This run uses the IHP SG13G2 PDK with a modified .lib file. The gates' delay, capacitance and power values were changed, so the results differ from those of the original IHP SG13G2. The other PDK files (.lef, .gds, wire RC) are unchanged.

### src/rtl/regfile_mp_pkg.sv
// Shared defaults and slicing helper for the multi-port register file.
// Every file of the register file imports this package.
package regfile_pkg;

  localparam int XLEN_DEF  = 32;
  localparam int NREGS_DEF = 32;
  localparam int NRD_DEF   = 2;
  localparam int ZERO_REG  = 0;

  // Low bit of port p's field inside a flat per-port vector.
  function automatic int slice_lo(input int port, input int width);
    return port * width;
  endfunction

endpackage

### src/rtl/regfile_mp_if.sv
// Decode/writeback bus of the register file.
// There is no valid/ready handshake: every signal is sampled on every rising
// edge. rd_en, wr_en, alloc_en and flush act as one-cycle commands, and
// rs_data/rs_busy are valid after the edge that captured the addresses.
interface regfile_mp_if
  import regfile_pkg::*;
#(
  parameter int XLEN  = XLEN_DEF,
  parameter int NREGS = NREGS_DEF,
  parameter int NRD   = NRD_DEF
);

  localparam int AW = $clog2(NREGS);

  logic                 rd_en;
  logic [NRD*AW-1:0]    rs_addr;
  logic [NRD*XLEN-1:0]  rs_data;
  logic [NRD-1:0]       rs_busy;
  logic                 wr_en;
  logic [AW-1:0]        wr_addr;
  logic [XLEN-1:0]      wr_data;
  logic                 alloc_en;
  logic [AW-1:0]        alloc_addr;
  logic                 flush;

  modport master (
    output rd_en, rs_addr, wr_en, wr_addr, wr_data, alloc_en, alloc_addr, flush,
    input  rs_data, rs_busy
  );

  modport slave (
    input  rd_en, rs_addr, wr_en, wr_addr, wr_data, alloc_en, alloc_addr, flush,
    output rs_data, rs_busy
  );

endinterface

### src/rtl/regfile_mp_rdport.sv
// One read port: captured address plus a data register that tracks the
// architectural value of that address, including same-edge writes.
module regfile_rdport
  import regfile_pkg::*;
#(
  parameter int XLEN = XLEN_DEF,
  parameter int AW   = 5
) (
  input  logic            clk,
  input  logic            rst,
  input  logic            rd_en,
  input  logic [AW-1:0]   addr,
  input  logic [XLEN-1:0] arr_data,
  input  logic            wr_en,
  input  logic [AW-1:0]   wr_addr,
  input  logic [XLEN-1:0] wr_data,
  output logic [AW-1:0]   cap,
  output logic [XLEN-1:0] data
);

  // wr_en arrives already qualified with a nonzero destination.
  logic hit_new;
  logic hit_cap;

  assign hit_new = wr_en && (wr_addr == addr);
  assign hit_cap = wr_en && (wr_addr == cap);

  always_ff @(posedge clk) begin
    if (rst) begin
      cap  <= '0;
      data <= '0;
    end else if (rd_en) begin
      cap  <= addr;
      data <= hit_new ? wr_data : arr_data;
    end else if (hit_cap) begin
      data <= wr_data;
    end
  end

endmodule

### src/rtl/regfile_mp.sv
// Multi-read-port register file with registered reads, write-first bypass
// and a per-register busy scoreboard for decode hazard detection.
module regfile_mp
  import regfile_pkg::*;
#(
  parameter int XLEN  = XLEN_DEF,
  parameter int NREGS = NREGS_DEF,
  parameter int NRD   = NRD_DEF
) (
  input  logic         clk,
  input  logic         rst,
  regfile_mp_if.slave  bus
);

  localparam int AW = $clog2(NREGS);

  logic [NREGS-1:0][XLEN-1:0] regs;
  logic [NREGS-1:0]           busy;
  logic [NREGS-1:0]           busy_next;
  logic                       wr_live;

  // x0 is never written, so after reset it reads as zero forever.
  assign wr_live = bus.wr_en && (bus.wr_addr != AW'(ZERO_REG));

  always_ff @(posedge clk) begin
    if (rst) begin
      regs <= '0;
    end else if (wr_live) begin
      regs[bus.wr_addr] <= bus.wr_data;
    end
  end

  // Priority: flush, then allocation, then writeback clear.
  always_comb begin
    busy_next = busy;
    if (bus.wr_en) begin
      busy_next[bus.wr_addr] = 1'b0;
    end
    if (bus.alloc_en) begin
      busy_next[bus.alloc_addr] = 1'b1;
    end
    if (bus.flush) begin
      busy_next = '0;
    end
    busy_next[ZERO_REG] = 1'b0;
  end

  always_ff @(posedge clk) begin
    if (rst) begin
      busy <= '0;
    end else begin
      busy <= busy_next;
    end
  end

  for (genvar p = 0; p < NRD; p++) begin : g_port
    logic [AW-1:0]   addr;
    logic [AW-1:0]   cap;
    logic [XLEN-1:0] data;

    assign addr = bus.rs_addr[slice_lo(p, AW) +: AW];

    regfile_rdport #(
      .XLEN (XLEN),
      .AW   (AW)
    ) u_rdport (
      .clk      (clk),
      .rst      (rst),
      .rd_en    (bus.rd_en),
      .addr     (addr),
      .arr_data (regs[addr]),
      .wr_en    (wr_live),
      .wr_addr  (bus.wr_addr),
      .wr_data  (bus.wr_data),
      .cap      (cap),
      .data     (data)
    );

    assign bus.rs_data[slice_lo(p, XLEN) +: XLEN] = data;
    assign bus.rs_busy[p]                         = busy[cap];
  end

endmodule

### src/flat_wrapper.sv
// flat-port wrapper written by rule: the top's interface ports become plain ports
module regfile_mp_flat import regfile_pkg::*;
#(
  parameter int XLEN  = XLEN_DEF,
  parameter int NREGS = NREGS_DEF,
  parameter int NRD   = NRD_DEF
)
  (clk, rst, bus_rd_en, bus_rs_addr, bus_wr_en, bus_wr_addr, bus_wr_data, bus_alloc_en, bus_alloc_addr, bus_flush, bus_rs_data, bus_rs_busy);
  regfile_mp_if #(.XLEN(XLEN), .NREGS(NREGS), .NRD(NRD)) bus_i ();
  input  logic clk;
  input  logic rst;
  input wire logic [$bits(bus_i.rd_en)-1:0] bus_rd_en;
  input wire logic [$bits(bus_i.rs_addr)-1:0] bus_rs_addr;
  input wire logic [$bits(bus_i.wr_en)-1:0] bus_wr_en;
  input wire logic [$bits(bus_i.wr_addr)-1:0] bus_wr_addr;
  input wire logic [$bits(bus_i.wr_data)-1:0] bus_wr_data;
  input wire logic [$bits(bus_i.alloc_en)-1:0] bus_alloc_en;
  input wire logic [$bits(bus_i.alloc_addr)-1:0] bus_alloc_addr;
  input wire logic [$bits(bus_i.flush)-1:0] bus_flush;
  output wire logic [$bits(bus_i.rs_data)-1:0] bus_rs_data;
  output wire logic [$bits(bus_i.rs_busy)-1:0] bus_rs_busy;
  assign bus_i.rd_en = bus_rd_en;
  assign bus_i.rs_addr = bus_rs_addr;
  assign bus_i.wr_en = bus_wr_en;
  assign bus_i.wr_addr = bus_wr_addr;
  assign bus_i.wr_data = bus_wr_data;
  assign bus_i.alloc_en = bus_alloc_en;
  assign bus_i.alloc_addr = bus_alloc_addr;
  assign bus_i.flush = bus_flush;
  assign bus_rs_data = bus_i.rs_data;
  assign bus_rs_busy = bus_i.rs_busy;
  regfile_mp #(.XLEN(XLEN), .NREGS(NREGS), .NRD(NRD)) u_core (.clk(clk), .rst(rst), .bus(bus_i));
endmodule
### config.mk
export PLATFORM = ihp-sg13g2
export DESIGN_NAME = regfile_mp_flat
export DESIGN_NICKNAME = d
export VERILOG_FILES = /design/src/rtl/regfile_mp_pkg.sv /design/src/rtl/regfile_mp_if.sv /design/src/rtl/regfile_mp_rdport.sv /design/src/rtl/regfile_mp.sv /design/src/flat_wrapper.sv
export SDC_FILE = /design/constraint.sdc
export NUM_CORES = 2
export LEC_CHECK = 0
export BUFFER_PORTS_ARGS = -buffer_cell sg13g2_buf_4
export CORE_MARGIN = 22
export CORE_UTILIZATION = 35
export DETAILED_ROUTE_END_ITERATION = 7
export GPL_TIMING_DRIVEN = 1
export LIB_FILES = /design/modified/sg13g2_stdcell_typ_1p20V_25C.lib
export PLACE_DENSITY = 0.59
export SKIP_LAST_GASP = 1
export SYNTH_ARGS = -nofsm -noshare
export SYNTH_HDL_FRONTEND = slang
export SYNTH_SLANG_ARGS = --single-unit
### constraint.sdc
create_clock -name clk -period 1.5 [get_ports clk]
set_clock_uncertainty 0.1 [all_clocks]
set_input_delay 0.3 -clock clk [delete_from_list [all_inputs] [get_ports clk]]
set_output_delay 0.3 -clock clk [all_outputs]
set_load 0.02 [all_outputs]
### ihp-sg13g2_excerpts/config.mk
# From ihp-sg13g2/config.mk (excerpt)
# The design's config.mk overrides what is set with ?=.
export DONT_USE_CELLS += \
sg13g2_lgcp_1 \
sg13g2_sighold \
sg13g2_slgcp_1 \
sg13g2_dfrbp_2
export CORE_MARGIN ?= 17.5
export PLACE_DENSITY ?= 0.65
export MIN_ROUTING_LAYER    ?= Metal2
export MAX_ROUTING_LAYER    ?= Metal5
### ihp-sg13g2_excerpts/tech.lef
# From ihp-sg13g2/lef/sg13g2_tech.lef (excerpt)
LAYER Metal2
  TYPE ROUTING ;
  DIRECTION VERTICAL ;
  PITCH 0.48 ;
  WIDTH 0.20 ;
END Metal2
LAYER Metal3
  TYPE ROUTING ;
  DIRECTION HORIZONTAL ;
  PITCH 0.42 ;
  WIDTH 0.20 ;
END Metal3
LAYER Metal4
  TYPE ROUTING ;
  DIRECTION VERTICAL ;
  PITCH 0.48 ;
  WIDTH 0.20 ;
END Metal4
LAYER Metal5
  TYPE ROUTING ;
  DIRECTION HORIZONTAL ;
  PITCH 0.42 ;
  WIDTH 0.20 ;
END Metal5
# From ihp-sg13g2/lef/sg13g2_stdcell.lef (excerpt)
SITE CoreSite
  CLASS CORE ;
  SIZE 0.48 BY 3.78 ;
END CoreSite
### ihp-sg13g2_excerpts/setRC.tcl
# From ihp-sg13g2/setRC.tcl (excerpt)
# kohm/um and pF/um, for estimates until the routed wires are extracted.
set_layer_rc -layer Metal2 -resistance 2.53519E-03 -capacitance 1.69121E-04
set_layer_rc -layer Metal3 -resistance 1.54329E-03 -capacitance 1.82832E-04
set_layer_rc -layer Metal4 -resistance 6.31424E-04 -capacitance 1.66454E-04
set_layer_rc -layer Metal5 -resistance 6.84051E-04 -capacitance 8.57431E-05
set_wire_rc -signal -resistance 2.07259E-03 -capacitance 1.73072E-04
set_wire_rc -clock -resistance 2.48603E-03 -capacitance 1.44812E-04
### ihp-sg13g2_excerpts/modified/cells.lib
/* Modified .lib (not the original IHP SG13G2 values) */
/* An excerpt, not the whole library; the values are the modified ones that the flow read. It holds,
   for a selection of cell families, the type with the most instances after synthesis. Some cells of
   the worst setup path after synthesis are included. Some of that path's arcs have their delay
   table, with only the index points near the path's slews and loads. Where several tables fit an
   arc's edges, the slowest sets its delay; tables that set no delay on this path are left out.
   Further tables are examples, with their first few index points only. Everything else is left out.
   */
/* /design/modified/sg13g2_stdcell_typ_1p20V_25C.lib (modified) */
library (sg13g2_stdcell_typ_1p20V_25C) {
  delay_model : table_lookup;
  capacitive_load_unit (1,pf);
  leakage_power_unit : "1pW";
  time_unit : "1ns";
  voltage_unit : "1V";
  nom_voltage : 1.2;
  power_lut_template (POWER_7x7ds1) {
    variable_1 : input_transition_time;
    variable_2 : total_output_net_capacitance;
  }
  lu_table_template (TIMING_DELAY_7x7ds1) {
    variable_1 : input_net_transition;
    variable_2 : total_output_net_capacitance;
  }
  power_lut_template (passive_POWER_7x1ds1) {
    variable_1 : input_transition_time;
  }
  cell (sg13g2_a21oi_1) {
    area : 9.072;
    cell_leakage_power : 141.951;
    pin (Y) {
      direction : "output";
      function : "!((A1*A2)+B1)";
    }
    pin (A1) {
      direction : "input";
      capacitance : 0.00355643;
      rise_capacitance : 0.00352339;
      fall_capacitance : 0.00358947;
    }
    pin (A2) {
      direction : "input";
      capacitance : 0.0035984;
      rise_capacitance : 0.00365307;
      fall_capacitance : 0.00354373;
    }
    pin (B1) {
      direction : "input";
      capacitance : 0.00339638;
      rise_capacitance : 0.00347958;
      fall_capacitance : 0.00331319;
    }
  }
  cell (sg13g2_a22oi_1) {
    area : 10.8486;
    pin (Y) {
      direction : "output";
      function : "!((A1*A2)+(B1*B2))";
      timing () {
        related_pin : "B1";
        timing_sense : negative_unate;
        timing_type : combinational;
        when : "(A1 * !A2)";
        cell_rise (TIMING_DELAY_7x7ds1) {
          index_1 ("0.0186, 0.0966");
          index_2 ("0.001, 0.0234");
          values ( \
            "0.0581524, 0.193071", \
            "0.0893455, 0.229732" \
          );
        }
      }
    }
    pin (A1) {
      direction : "input";
      capacitance : 0.00366226;
      rise_capacitance : 0.00363507;
      fall_capacitance : 0.00368945;
    }
    pin (A2) {
      direction : "input";
      capacitance : 0.00365291;
      rise_capacitance : 0.00371353;
      fall_capacitance : 0.00359231;
    }
    pin (B1) {
      direction : "input";
      capacitance : 0.00358469;
      rise_capacitance : 0.00374656;
      fall_capacitance : 0.00342283;
    }
    pin (B2) {
      direction : "input";
      capacitance : 0.00355816;
      rise_capacitance : 0.00363297;
      fall_capacitance : 0.00348336;
    }
  }
  cell (sg13g2_and3_1) {
    area : 12.7008;
    cell_leakage_power : 96.7969;
    pin (X) {
      direction : "output";
      function : "(A*B*C)";
      timing () {
        related_pin : "A";
        timing_sense : positive_unate;
        timing_type : combinational;
        cell_fall (TIMING_DELAY_7x7ds1) {
          index_1 ("0.0186, 0.0966");
          index_2 ("0.001, 0.0234, 0.039");
          values ( \
            "0.0343887, 0.0668952, 0.0868446", \
            "0.0541764, 0.0875218, 0.107531" \
          );
        }
      }
    }
    pin (A) {
      direction : "input";
      capacitance : 0.00349929;
      rise_capacitance : 0.00348947;
      fall_capacitance : 0.00350911;
    }
    pin (B) {
      direction : "input";
      capacitance : 0.00346989;
      rise_capacitance : 0.00352801;
      fall_capacitance : 0.00341176;
    }
    pin (C) {
      direction : "input";
      capacitance : 0.00348102;
      rise_capacitance : 0.00355572;
      fall_capacitance : 0.00340632;
    }
  }
  cell (sg13g2_buf_1) {
    area : 7.2576;
    cell_leakage_power : 95.9758;
    pin (X) {
      direction : "output";
      function : "A";
    }
    pin (A) {
      direction : "input";
      capacitance : 0.00226339;
      rise_capacitance : 0.00229273;
      fall_capacitance : 0.00223405;
    }
  }
  cell (sg13g2_buf_4) {
    area : 14.5152;
    pin (X) {
      direction : "output";
      function : "A";
      timing () {
        related_pin : "A";
        timing_sense : positive_unate;
        timing_type : combinational;
        cell_rise (TIMING_DELAY_7x7ds1) {
          index_1 ("0.0186, 0.0966");
          index_2 ("0.001, 0.0936");
          values ( \
            "0.0524384, 0.108389", \
            "0.0832959, 0.140122" \
          );
        }
      }
    }
    pin (A) {
      direction : "input";
      capacitance : 0.00370215;
      rise_capacitance : 0.0038592;
      fall_capacitance : 0.00354511;
    }
  }
  cell (sg13g2_dfrbpq_1) {
    area : 48.9888;
    cell_leakage_power : 357.361;
    pin (Q) {
      direction : "output";
      function : "IQ";
      timing () {
        related_pin : "CLK";
        timing_sense : non_unate;
        timing_type : rising_edge;
        cell_rise (TIMING_DELAY_7x7ds1) {
          index_1 ("0.0186, 0.0966");
          index_2 ("0.001, 0.0234, 0.039");
          values ( \
            "0.115671, 0.163951, 0.196005", \
            "0.143473, 0.192179, 0.224319" \
          );
        }
      }
    }
    pin (CLK) {
      direction : "input";
      capacitance : 0.00299125;
      rise_capacitance : 0.0032069;
      fall_capacitance : 0.00273967;
      internal_power () {
        rise_power (passive_POWER_7x1ds1) {
          index_1 ("0.0186, 0.0966");
          values ( \
            "0.0124829, 0.0120464" \
          );
        }
      }
    }
    pin (D) {
      direction : "input";
      capacitance : 0.00153319;
      rise_capacitance : 0.00152229;
      fall_capacitance : 0.0015441;
    }
    pin (RESET_B) {
      direction : "input";
      capacitance : 0.00549359;
      rise_capacitance : 0.00550432;
      fall_capacitance : 0.00548465;
    }
    ff (IQ,IQN) {
      clear : "RESET_B'";
      clocked_on : "CLK";
      next_state : "D";
    }
  }
  cell (sg13g2_inv_1) {
    area : 5.4432;
    cell_leakage_power : 57.3329;
    pin (Y) {
      direction : "output";
      function : "!(A)";
      timing () {
        related_pin : "A";
        timing_sense : negative_unate;
        timing_type : combinational;
        cell_rise (TIMING_DELAY_7x7ds1) {
          index_1 ("0.0186, 0.0966");
          index_2 ("0.001, 0.0234");
          values ( \
            "0.0166574, 0.0687665", \
            "0.0322651, 0.103177" \
          );
        }
      }
    }
    pin (A) {
      direction : "input";
      capacitance : 0.00263805;
      rise_capacitance : 0.00268566;
      fall_capacitance : 0.00259045;
    }
  }
  cell (sg13g2_mux4_1) {
    area : 38.1024;
    cell_leakage_power : 581.219;
    pin (X) {
      direction : "output";
      function : "(A0*(!S0*!S1))+(A1*(S0*!S1))+(A2*(!S0*S1))+(A3*(S0*S1))";
      timing () {
        related_pin : "S0";
        timing_sense : negative_unate;
        timing_type : combinational;
        when : "(A2 * !A3 * S1)";
        cell_fall (TIMING_DELAY_7x7ds1) {
          index_1 ("0.0966, 0.174");
          index_2 ("0.001, 0.0234");
          values ( \
            "0.203952, 0.274251", \
            "0.225926, 0.296148" \
          );
        }
      }
      internal_power () {
        related_pin : "S1";
        rise_power (POWER_7x7ds1) {
          index_1 ("0.0186, 0.0966, 0.174");
          index_2 ("0.001, 0.0234");
          values ( \
            "0.00780829, 0.00812245", \
            "0.00811636, 0.00849688", \
            "0.00840191, 0.00868972" \
          );
        }
      }
    }
    pin (A0) {
      direction : "input";
      capacitance : 0.00286587;
      rise_capacitance : 0.00291066;
      fall_capacitance : 0.00282109;
    }
    pin (A1) {
      direction : "input";
      capacitance : 0.00284253;
      rise_capacitance : 0.00288457;
      fall_capacitance : 0.00280051;
    }
    pin (A2) {
      direction : "input";
      capacitance : 0.00286448;
      rise_capacitance : 0.00290748;
      fall_capacitance : 0.00282148;
    }
    pin (A3) {
      direction : "input";
      capacitance : 0.00292809;
      rise_capacitance : 0.00296989;
      fall_capacitance : 0.00288629;
    }
    pin (S0) {
      direction : "input";
      capacitance : 0.00849624;
      rise_capacitance : 0.0101256;
      fall_capacitance : 0.00686691;
    }
    pin (S1) {
      direction : "input";
      capacitance : 0.00516859;
      rise_capacitance : 0.0052255;
      fall_capacitance : 0.00511168;
    }
  }
  cell (sg13g2_nand2_1) {
    area : 7.2576;
    cell_leakage_power : 73.121;
    pin (Y) {
      direction : "output";
      function : "!(A*B)";
      internal_power () {
        related_pin : "B";
        rise_power (POWER_7x7ds1) {
          index_1 ("0.0186, 0.0966, 0.174");
          index_2 ("0.001, 0.0234, 0.039");
          values ( \
            "0.00193733, 0.00208386, 0.00205935", \
            "0.00178582, 0.00194866, 0.00195382", \
            "0.00190137, 0.00188742, 0.00192427" \
          );
        }
      }
    }
    pin (A) {
      direction : "input";
      capacitance : 0.0026262;
      rise_capacitance : 0.00266415;
      fall_capacitance : 0.00258824;
    }
    pin (B) {
      direction : "input";
      capacitance : 0.00271009;
      rise_capacitance : 0.00281739;
      fall_capacitance : 0.00260278;
    }
  }
  cell (sg13g2_nand3_1) {
    area : 9.072;
    pin (Y) {
      direction : "output";
      function : "!(A*B*C)";
      timing () {
        related_pin : "C";
        timing_sense : negative_unate;
        timing_type : combinational;
        cell_fall (TIMING_DELAY_7x7ds1) {
          index_1 ("0.0186, 0.0966, 0.174");
          index_2 ("0.001, 0.0234, 0.039");
          values ( \
            "0.0394343, 0.132834, 0.196956", \
            "0.0571961, 0.154396, 0.218862", \
            "0.0689234, 0.172626, 0.237941" \
          );
        }
      }
    }
    pin (A) {
      direction : "input";
      capacitance : 0.00262059;
      rise_capacitance : 0.00265332;
      fall_capacitance : 0.00258786;
    }
    pin (B) {
      direction : "input";
      capacitance : 0.00273864;
      rise_capacitance : 0.00283457;
      fall_capacitance : 0.0026427;
    }
    pin (C) {
      direction : "input";
      capacitance : 0.00271104;
      rise_capacitance : 0.00282123;
      fall_capacitance : 0.00260086;
    }
  }
  cell (sg13g2_nor2_1) {
    area : 7.2576;
    cell_leakage_power : 68.8265;
    pin (Y) {
      direction : "output";
      function : "!(A+B)";
      timing () {
        related_pin : "A";
        timing_sense : negative_unate;
        timing_type : combinational;
        cell_rise (TIMING_DELAY_7x7ds1) {
          index_1 ("0.0186, 0.0966");
          index_2 ("0.001, 0.0234, 0.039");
          values ( \
            "0.0255882, 0.105479, 0.160245", \
            "0.0400225, 0.124464, 0.179414" \
          );
        }
      }
    }
    pin (A) {
      direction : "input";
      capacitance : 0.00374004;
      rise_capacitance : 0.00370498;
      fall_capacitance : 0.00377509;
    }
    pin (B) {
      direction : "input";
      capacitance : 0.00359044;
      rise_capacitance : 0.00368111;
      fall_capacitance : 0.00349977;
    }
  }
  cell (sg13g2_o21ai_1) {
    area : 9.072;
    cell_leakage_power : 111.443;
    pin (Y) {
      direction : "output";
      function : "!((A1+A2)*B1)";
      timing () {
        related_pin : "A1";
        timing_sense : negative_unate;
        timing_type : combinational;
        cell_rise (TIMING_DELAY_7x7ds1) {
          index_1 ("0.0186, 0.0966");
          index_2 ("0.001, 0.0234");
          values ( \
            "0.05481, 0.183374", \
            "0.0781856, 0.209946" \
          );
        }
      }
    }
    pin (A1) {
      direction : "input";
      capacitance : 0.0043493;
      rise_capacitance : 0.00446879;
      fall_capacitance : 0.00422981;
    }
    pin (A2) {
      direction : "input";
      capacitance : 0.00430937;
      rise_capacitance : 0.00455053;
      fall_capacitance : 0.00406822;
    }
    pin (B1) {
      direction : "input";
      capacitance : 0.00414042;
      rise_capacitance : 0.00425651;
      fall_capacitance : 0.00402434;
    }
  }
  cell (sg13g2_or2_1) {
    area : 9.072;
    cell_leakage_power : 142.47;
    pin (X) {
      direction : "output";
      function : "(A+B)";
      timing () {
        related_pin : "A";
        timing_sense : positive_unate;
        timing_type : combinational;
        cell_rise (TIMING_DELAY_7x7ds1) {
          index_1 ("0.0186, 0.0966");
          index_2 ("0.001, 0.0234");
          values ( \
            "0.0315654, 0.068511", \
            "0.052377, 0.0896157" \
          );
        }
      }
    }
    pin (A) {
      direction : "input";
      capacitance : 0.00224656;
      rise_capacitance : 0.00223796;
      fall_capacitance : 0.00225515;
    }
    pin (B) {
      direction : "input";
      capacitance : 0.00209038;
      rise_capacitance : 0.00213755;
      fall_capacitance : 0.0020432;
    }
  }
  cell (sg13g2_tiehi) {
    area : 7.2576;
    cell_leakage_power : 65.6147;
    pin (L_HI) {
      direction : "output";
      function : "1";
    }
  }
  cell (sg13g2_xor2_1) {
    area : 14.5152;
    cell_leakage_power : 146.005;
    pin (X) {
      direction : "output";
      function : "(A^B)";
      timing () {
        related_pin : "A";
        timing_sense : non_unate;
        timing_type : combinational;
        cell_rise (TIMING_DELAY_7x7ds1) {
          index_1 ("0.0186, 0.0966");
          index_2 ("0.001, 0.0234, 0.039");
          values ( \
            "0.0587262, 0.190667, 0.281033", \
            "0.0873396, 0.223767, 0.314427" \
          );
        }
      }
    }
    pin (A) {
      direction : "input";
      capacitance : 0.00540055;
      rise_capacitance : 0.00546483;
      fall_capacitance : 0.00533627;
    }
    pin (B) {
      direction : "input";
      capacitance : 0.00482747;
      rise_capacitance : 0.00490376;
      fall_capacitance : 0.00475118;
    }
  }
}
The following results are with the modified .lib, not the original.
Word-level counts from Yosys, hierarchy flattened
Cells that the tools add are included.

Register bits: 1130. Latch bits: 0. Memory bits (writable): 0. Bits in read-only memories: 0. Input bits: 58. Output and inout port bits: 66. Logic and storage cells: 87. Memories: 0.

Add/sub/neg operators: 0. $mul: 0. Div/mod/pow operators: 0. Magnitude comparators: 8. Equal/unequal tests: 4. Shift-type cells: 0. Mux-type cells: 23. Bitwise operators: 3. Reductions and logical operators: 11.

Operator list (count): bitwise mux 1024 bit (1); two-way mux 32 bit (11); binary-select mux 32 bit (select 5 bit) (2); demux 32 bit (select 5 bit) (1); < comparator 5 x 6 -> 1 bit, second input constant (6); bitwise AND 32 bit (1); NOT 32 bit (1); OR 32 bit (1); equality test 5 bit (4); binary-select mux 1 bit (select 5 bit) (2); demux 1 bit (select 5 bit) (2); >= comparator 5 x 1 -> 1 bit, second input constant (2); logical AND 1 bit (7); nonzero test 5 bit (1); two-way mux 1 bit (4); nonzero test 2 bit (2); OR reduction 2 bit (1).

Logic depth before layout (Yosys ltp)
Depth in word-level cells: 9. Depth in mapped cells: 11. Gate-level depth less buffers: 6.

Modules after synthesis
Synthesis repeated with hierarchy kept, for this count alone.

Cell total of the unflattened synthesis: 6949. Area total of the unflattened synthesis: 123550.2 sq um.

By module, submodules not included: regfile_mp (instances 1, cells an instance 6289, area each 114670.6 sq um, seq. area each 50115.5 sq um); regfile_rdport (instances 2, cells an instance 330, area each 4439.8 sq um, seq. area each 1812.6 sq um).

Worst setup path before layout
OpenSTA, ideal clock, no wires.

Kind: input port to flip-flop. From: input bus_rs_addr[1]. To: register u_core.g_port[0].u_rdport.data[11]. Setup time: 0.085 ns. Data arrival time: 1.070 ns. Required time: 1.315 ns. Setup slack: 0.245 ns. Stages: 8. Buffers on the path: 4. Cells stage by stage: buf_4 > buf_8 > buf_4 > buf_2 > mux4_1 > a22oi_1 > nand3_1 > and3_1.

Longest elaborated chain between the ends: 4. Elaborated cells between the ends (all ways): 6. Classes of those cells: eq/ne: 1; mux: 4; reduce/logical: 1.

RTL lines: start: declaration (line flat_wrapper.sv:13) `input wire logic [$bits(bus_i.rs_addr)-1:0] bus_rs_addr;`; binary-select mux 32 bit (select 5 bit) or equality test 5 bit (tied branches) (line regfile_mp.sv:71, regfile_mp_rdport.sv:25); two-way mux 32 bit (not written as such) or logical AND 1 bit (tied branches) (line regfile_mp.sv:71, regfile_mp_rdport.sv:25); two-way mux 32 bit (*) (line regfile_mp_rdport.sv:34) `data <= hit_new ? wr_data : arr_data;`; two-way mux 32 bit (*) (line regfile_mp_rdport.sv:32) `end else if (rd_en) begin`; end signal: assignment (line regfile_mp_rdport.sv:34); end signal: assignment (line regfile_mp_rdport.sv:36) `data <= wr_data;`; end: declaration (line regfile_mp_rdport.sv:18) `output logic [XLEN-1:0] data`.

Mark *: on every way between the ends. The rest lies on a longest branch, timed or not. The select of a mux whose other input is x is not followed. A chain may end at the register's enable or synchronous reset.

Worst setup path after layout
From: input bus_rs_addr[1]. To: register u_core.g_port[0].u_rdport.data[26].

Same word-level chain as after synthesis.

Use of the excerpt's cells after synthesis
Cells by type: nand2_1 (count 2075, area 15059.5 sq um); dfrbpq_1 (count 1097, area 53740.7 sq um); a21oi_1 (count 1010, area 9162.7 sq um); mux4_1 (count 445, area 16955.6 sq um); buf_1 (count 346, area 2511.1 sq um); a22oi_1 (count 240, area 2603.7 sq um); nor2_1 (count 133, area 965.3 sq um); buf_4 (count 118, area 1712.8 sq um); inv_1 (count 99, area 538.9 sq um); o21ai_1 (count 78, area 707.6 sq um); and3_1 (count 60, area 762.0 sq um); nand3_1 (count 56, area 508.0 sq um); xor2_1 (count 20, area 290.3 sq um); or2_1 (count 8, area 72.6 sq um); tiehi (count 1, area 7.3 sq um); other types (18) (count 735, area 9326.0 sq um); all cells (count 6521, area 114924.1 sq um).

Cell delays on the worst setup path before layout
OpenSTA, ideal clock, no wires.

Kind: input port to flip-flop. Input arrival: 0.3000 ns.

Arc by arc: buf_4 (timing arc A->X, transitions rise->rise, input transition 0.0000 ns, load capacitance 0.0222 pF, cell delay 0.0578 ns); buf_8 (timing arc A->X, transitions rise->rise, input transition 0.0285 ns, load capacitance 0.0649 pF, cell delay 0.0634 ns); buf_4 (timing arc A->X, transitions rise->rise, input transition 0.0338 ns, load capacitance 0.0398 pF, cell delay 0.0820 ns); buf_2 (timing arc A->X, transitions rise->rise, input transition 0.0417 ns, load capacitance 0.1013 pF, cell delay 0.1582 ns); mux4_1 (timing arc S0->X, transitions rise->fall, input transition 0.1584 ns, load capacitance 0.0034 pF, cell delay 0.2291 ns); a22oi_1 (timing arc B1->Y, transitions fall->rise, input transition 0.0359 ns, load capacitance 0.0028 pF, cell delay 0.0761 ns); nand3_1 (timing arc C->Y, transitions rise->fall, input transition 0.0678 ns, load capacitance 0.0035 pF, cell delay 0.0614 ns); and3_1 (timing arc A->X, transitions fall->fall, input transition 0.0449 ns, load capacitance 0.0015 pF, cell delay 0.0419 ns).

Data arrival time: 1.0699 ns. Required time: 1.3153 ns. Setup slack: 0.2454 ns.

The following results are with the modified .lib, not the original.
==> impl_metrics.json <==
{
  "worstSkewPairLatency_ns": 0.31,
  "cts_tree": "built",
  "powerDensity_nw_per_um2": 525,
  "hold_path_end": "u_core.regs[174]$_SDFFE_PP0P_",
  "path_class": "input pin to flip-flop",
  "yosysMostFrequentCell": "nand2_1",
  "coreArea_sq_um": 327000,
  "worst_hold_slack_ns": 0.111,
  "hold_class": "input pin to flip-flop",
  "min-delay-start": "bus_wr_data[14]",
  "ir_drop_v": 0.0267,
  "dp_hpwl_mm": 277,
  "critPathArrivalTime_ns": 1.66,
  "end_kind": "flip-flop",
  "netlist_top_cells_count": "2075 x nand2_1, 1097 x dfrbpq_1, 1010 x a21oi_1",
  "cap_violations": 0,
  "h-tree-depth": 5,
  "timing.reg2reg.worst_path_depth": 9,
  "synth_comb_area_leader": "multiplexers",
  "max_stage_delay_ns": 0.27,
  "hold_depth": 3,
  "syn_inst": 6521,
  "ys_seq_area_frac": 0.468,
  "worstReg2RegEnd": "u_core.g_port[1].u_rdport.data[25]$_SDFFE_PP0P_",
  "wl_per_cell_um": 41.3,
  "die_area_sq_um": 381000,
  "clockBufferDepth": 4,
  "clk_pin_slew_worst_paths_ns": 0.02,
  "drt-vias-per-instance": 6.60,
  "antenna_found_initial": 3,
  "start_util": 0.352,
  "avgSynthCellArea_sq_um": 17.6,
  "port-buffer-count": 123,
  "cts_root_buffer": "buf_16",
  "grt.overflow.total": 0,
  "chipHeight_um": 617,
  "drt-initial-drc-count": 3979,
  "r2r_start": "u_core.g_port[1].u_rdport.cap[1]$_SDFFE_PP0P_",
  "num-nets-final": 8594,
  "num_rows": 151,
  "violations": "max-fanout violations, negative setup slack",
  "via_count": 56400,
  "area_growth_pct": 23.3,
  "ys.flop_type": "dfrbpq_1",
  "die_w_um": 617,
  "gp_congestion": 0.521,
  "synthMuxAreaShare": 0.170,
  "slowest_stage": "a22oi_1",
  "layout-drive-gt1-share": 0.120,
  "start_kind": "input pin",
  "crit_path_cell_trace": "dlygate4sd3_1 -> buf_4 -> buf_8 -> buf_8 -> buf_2 -> mux4_1 -> a22oi_1 -> nand3_1 -> buf_4 -> and3_1",
  "r2r_slack_ns": 0.11,
  "ys_top_cells_by_area": "dfrbpq_1 47%, mux4_1 15%, nand2_1 13%",
  "grt_usage": 0.117,
  "max_slew_margin": 0.832,
  "synth-seq-cells": 1097,
  "grt_pass1_wl_mm": 495,
  "clock-sinks": 1097,
  "drv_fanout": 1,
  "rsz0062_at_grt": "yes",
  "ys.warnings.count": 1,
  "route.detailed.drc": 0,
  "synth_area_sq_um": 115000,
  "fillers": 19300,
  "post-route-period-util": 1.02,
  "synthDistinctLibCells": 33,
  "yosys.area_share.xor_xnor": 0.00253,
  "power_w": 0.0745,
  "grt_pass1_vias": 55300,
  "drt_wl_total_mm": 353,
  "min_period_ns": 1.52,
  "hold_viol": 0,
  "ant_nets": 0,
  "fmax_mhz": 656,
  "yosys.area.top_type_share": 0.468,
  "yosys.area_share.simple": 0.164,
  "numCtsBuffers": 187,
  "slew_viol_final": 0,
  "taps": 0,
  "critPathRequiredTime_ns": 1.63,
  "grt_max_degree": 17,
  "synth_compound_area_frac": 0.123,
  "leakage_nw": 13600,
  "dr.pass1.iters": 5,
  "critPathMaxFanout": 8,
  "worst_pin_slew_ns": 0.421,
  "synth_top_area_cell": "dfrbpq_1",
  "status": "finished with violations",
  "ios": 124,
  "worst_slack_ns": -0.0247,
  "finalSetupViolations": 4
}
## critical path, delay by kind of cell
kind                   cells  cell delay, ns
AO/OA/AOI/OAI              1            0.27
buffers and inverters      6            0.71
multiplexers               1            0.24
AND/OR/NAND/NOR            2            0.14
## placed cells by master (no fill, tap or decap), types with 60 or more instances in the layout
master    Yosys  routed
tiehi         1    1097
buf_1       346     665
buf_16        5     198
dfrbpq_1   1097    1093
mux4_1      445     445
a21oi_1    1010    1010
mux2_1      145     145
o21ai_1      78      78
buf_2       288     286
a22oi_1     240     240
buf_8        31     214
nand2_1    2075    2075
inv_1        99     100
buf_4       118     316
nor2_1      133     133
a221oi_1    113     113
and3_1       60      60
## metrics by stage
step | worst slack [ns] | cell area (sq um) | std cells | setup TNS, ns | util
after floorplan | 0.245 | 123000 | 7617 | 0 | -
after global placement | -0.343 | 132000 | 8308 | -6.64 | 0.404
after detailed placement | -0.341 | 132000 | 8308 | -6.41 | 0.404
after CTS | -0.118 | 142000 | 8544 | -0.236 | 0.434
after global routing | -0.179 | 142000 | 8546 | -0.356 | 0.434
final | -0.0247 | 142000 | 8548 | -0.0527 | 0.434
## per-layer routing
metal / GRT usage / wire length [um] / part of all wire
Metal4: 0.00665 / 20600 / 0.058
Metal2: 0.265 / 164000 / 0.46
Metal5: 0.00124 / 1570 / 0.0045
Metal3: 0.199 / 167000 / 0.47
## area by class of cell
cell class / instances / area [sq um] / area share
diodes: 2 / 10.9 / 0.0000768
clock buffers: 197 / 8940 / 0.0630
clock inverters: 2 / 23.6 / 0.000166
inverters: 100 / 546 / 0.00385
multi-input cells: 4535 / 52800 / 0.373
flip-flops and latches: 1097 / 53700 / 0.379
tie cells: 1097 / 7960 / 0.0562
repair buffers: 1518 / 17700 / 0.125
## how the worst max path moves through the flow
stage | start | slack [ns] | to | cells past startpoint
after global placement | bus_rs_addr[7] | -0.34 | u_core.g_port[1].u_rdport.data[3]$_SDFFE_PP0P_ | 10
final | bus_rs_addr[1] | -0.02 | u_core.g_port[0].u_rdport.data[26]$_SDFFE_PP0P_ | 10
after global routing | u_core.g_port[0].u_rdport.cap[1]$_SDFFE_PP0P_ | -0.18 | bus_rs_busy[0] | 5
after detailed placement | bus_rs_addr[7] | -0.34 | u_core.g_port[1].u_rdport.data[3]$_SDFFE_PP0P_ | 10
after CTS | u_core.g_port[0].u_rdport.cap[1]$_SDFFE_PP0P_ | -0.12 | bus_rs_busy[0] | 5
after floorplan | bus_rs_addr[1] | 0.25 | u_core.g_port[0].u_rdport.data[11]$_SDFFE_PP0P_ | 8
## power by group
group	switching, W	total, W	internal [W]
Combinational	0.00315	0.00556	0.00240
Sequential	0.000252	0.0456	0.0453
Clock	0.0101	0.0233	0.0132
## cell families (layout without fill, tap and decap cells)
family,Yosys count,in the layout
AO/OA/AOI/OAI,1444,1444
multiplexers,590,590
XOR/XNOR,20,20
buffers and inverters,888,1817
AND/OR/NAND/NOR,2481,2481
flip-flops,1097,1097
other,1,1099
## registers in the layout, summed over array words and instances (netlist names)
name                         cells
u_core.busy                     31
u_core.g_port.u_rdport.cap      10
u_core.g_port.u_rdport.data     64
u_core.regs                    992
## timing repair
| action | 4_1_cts | 5_1_grt |
|---|---|---|
| setup endpoints to repair | 2 | 2 |
| resized for setup | 17 | 0 |
| hold buffers | 34 | 2 |
| gates cloned | 0 | 0 |
| endpoints found under the hold margin | 79 | 4 |
| setup buffers | 3 | 0 |
(Power assumes the default switching activity.)
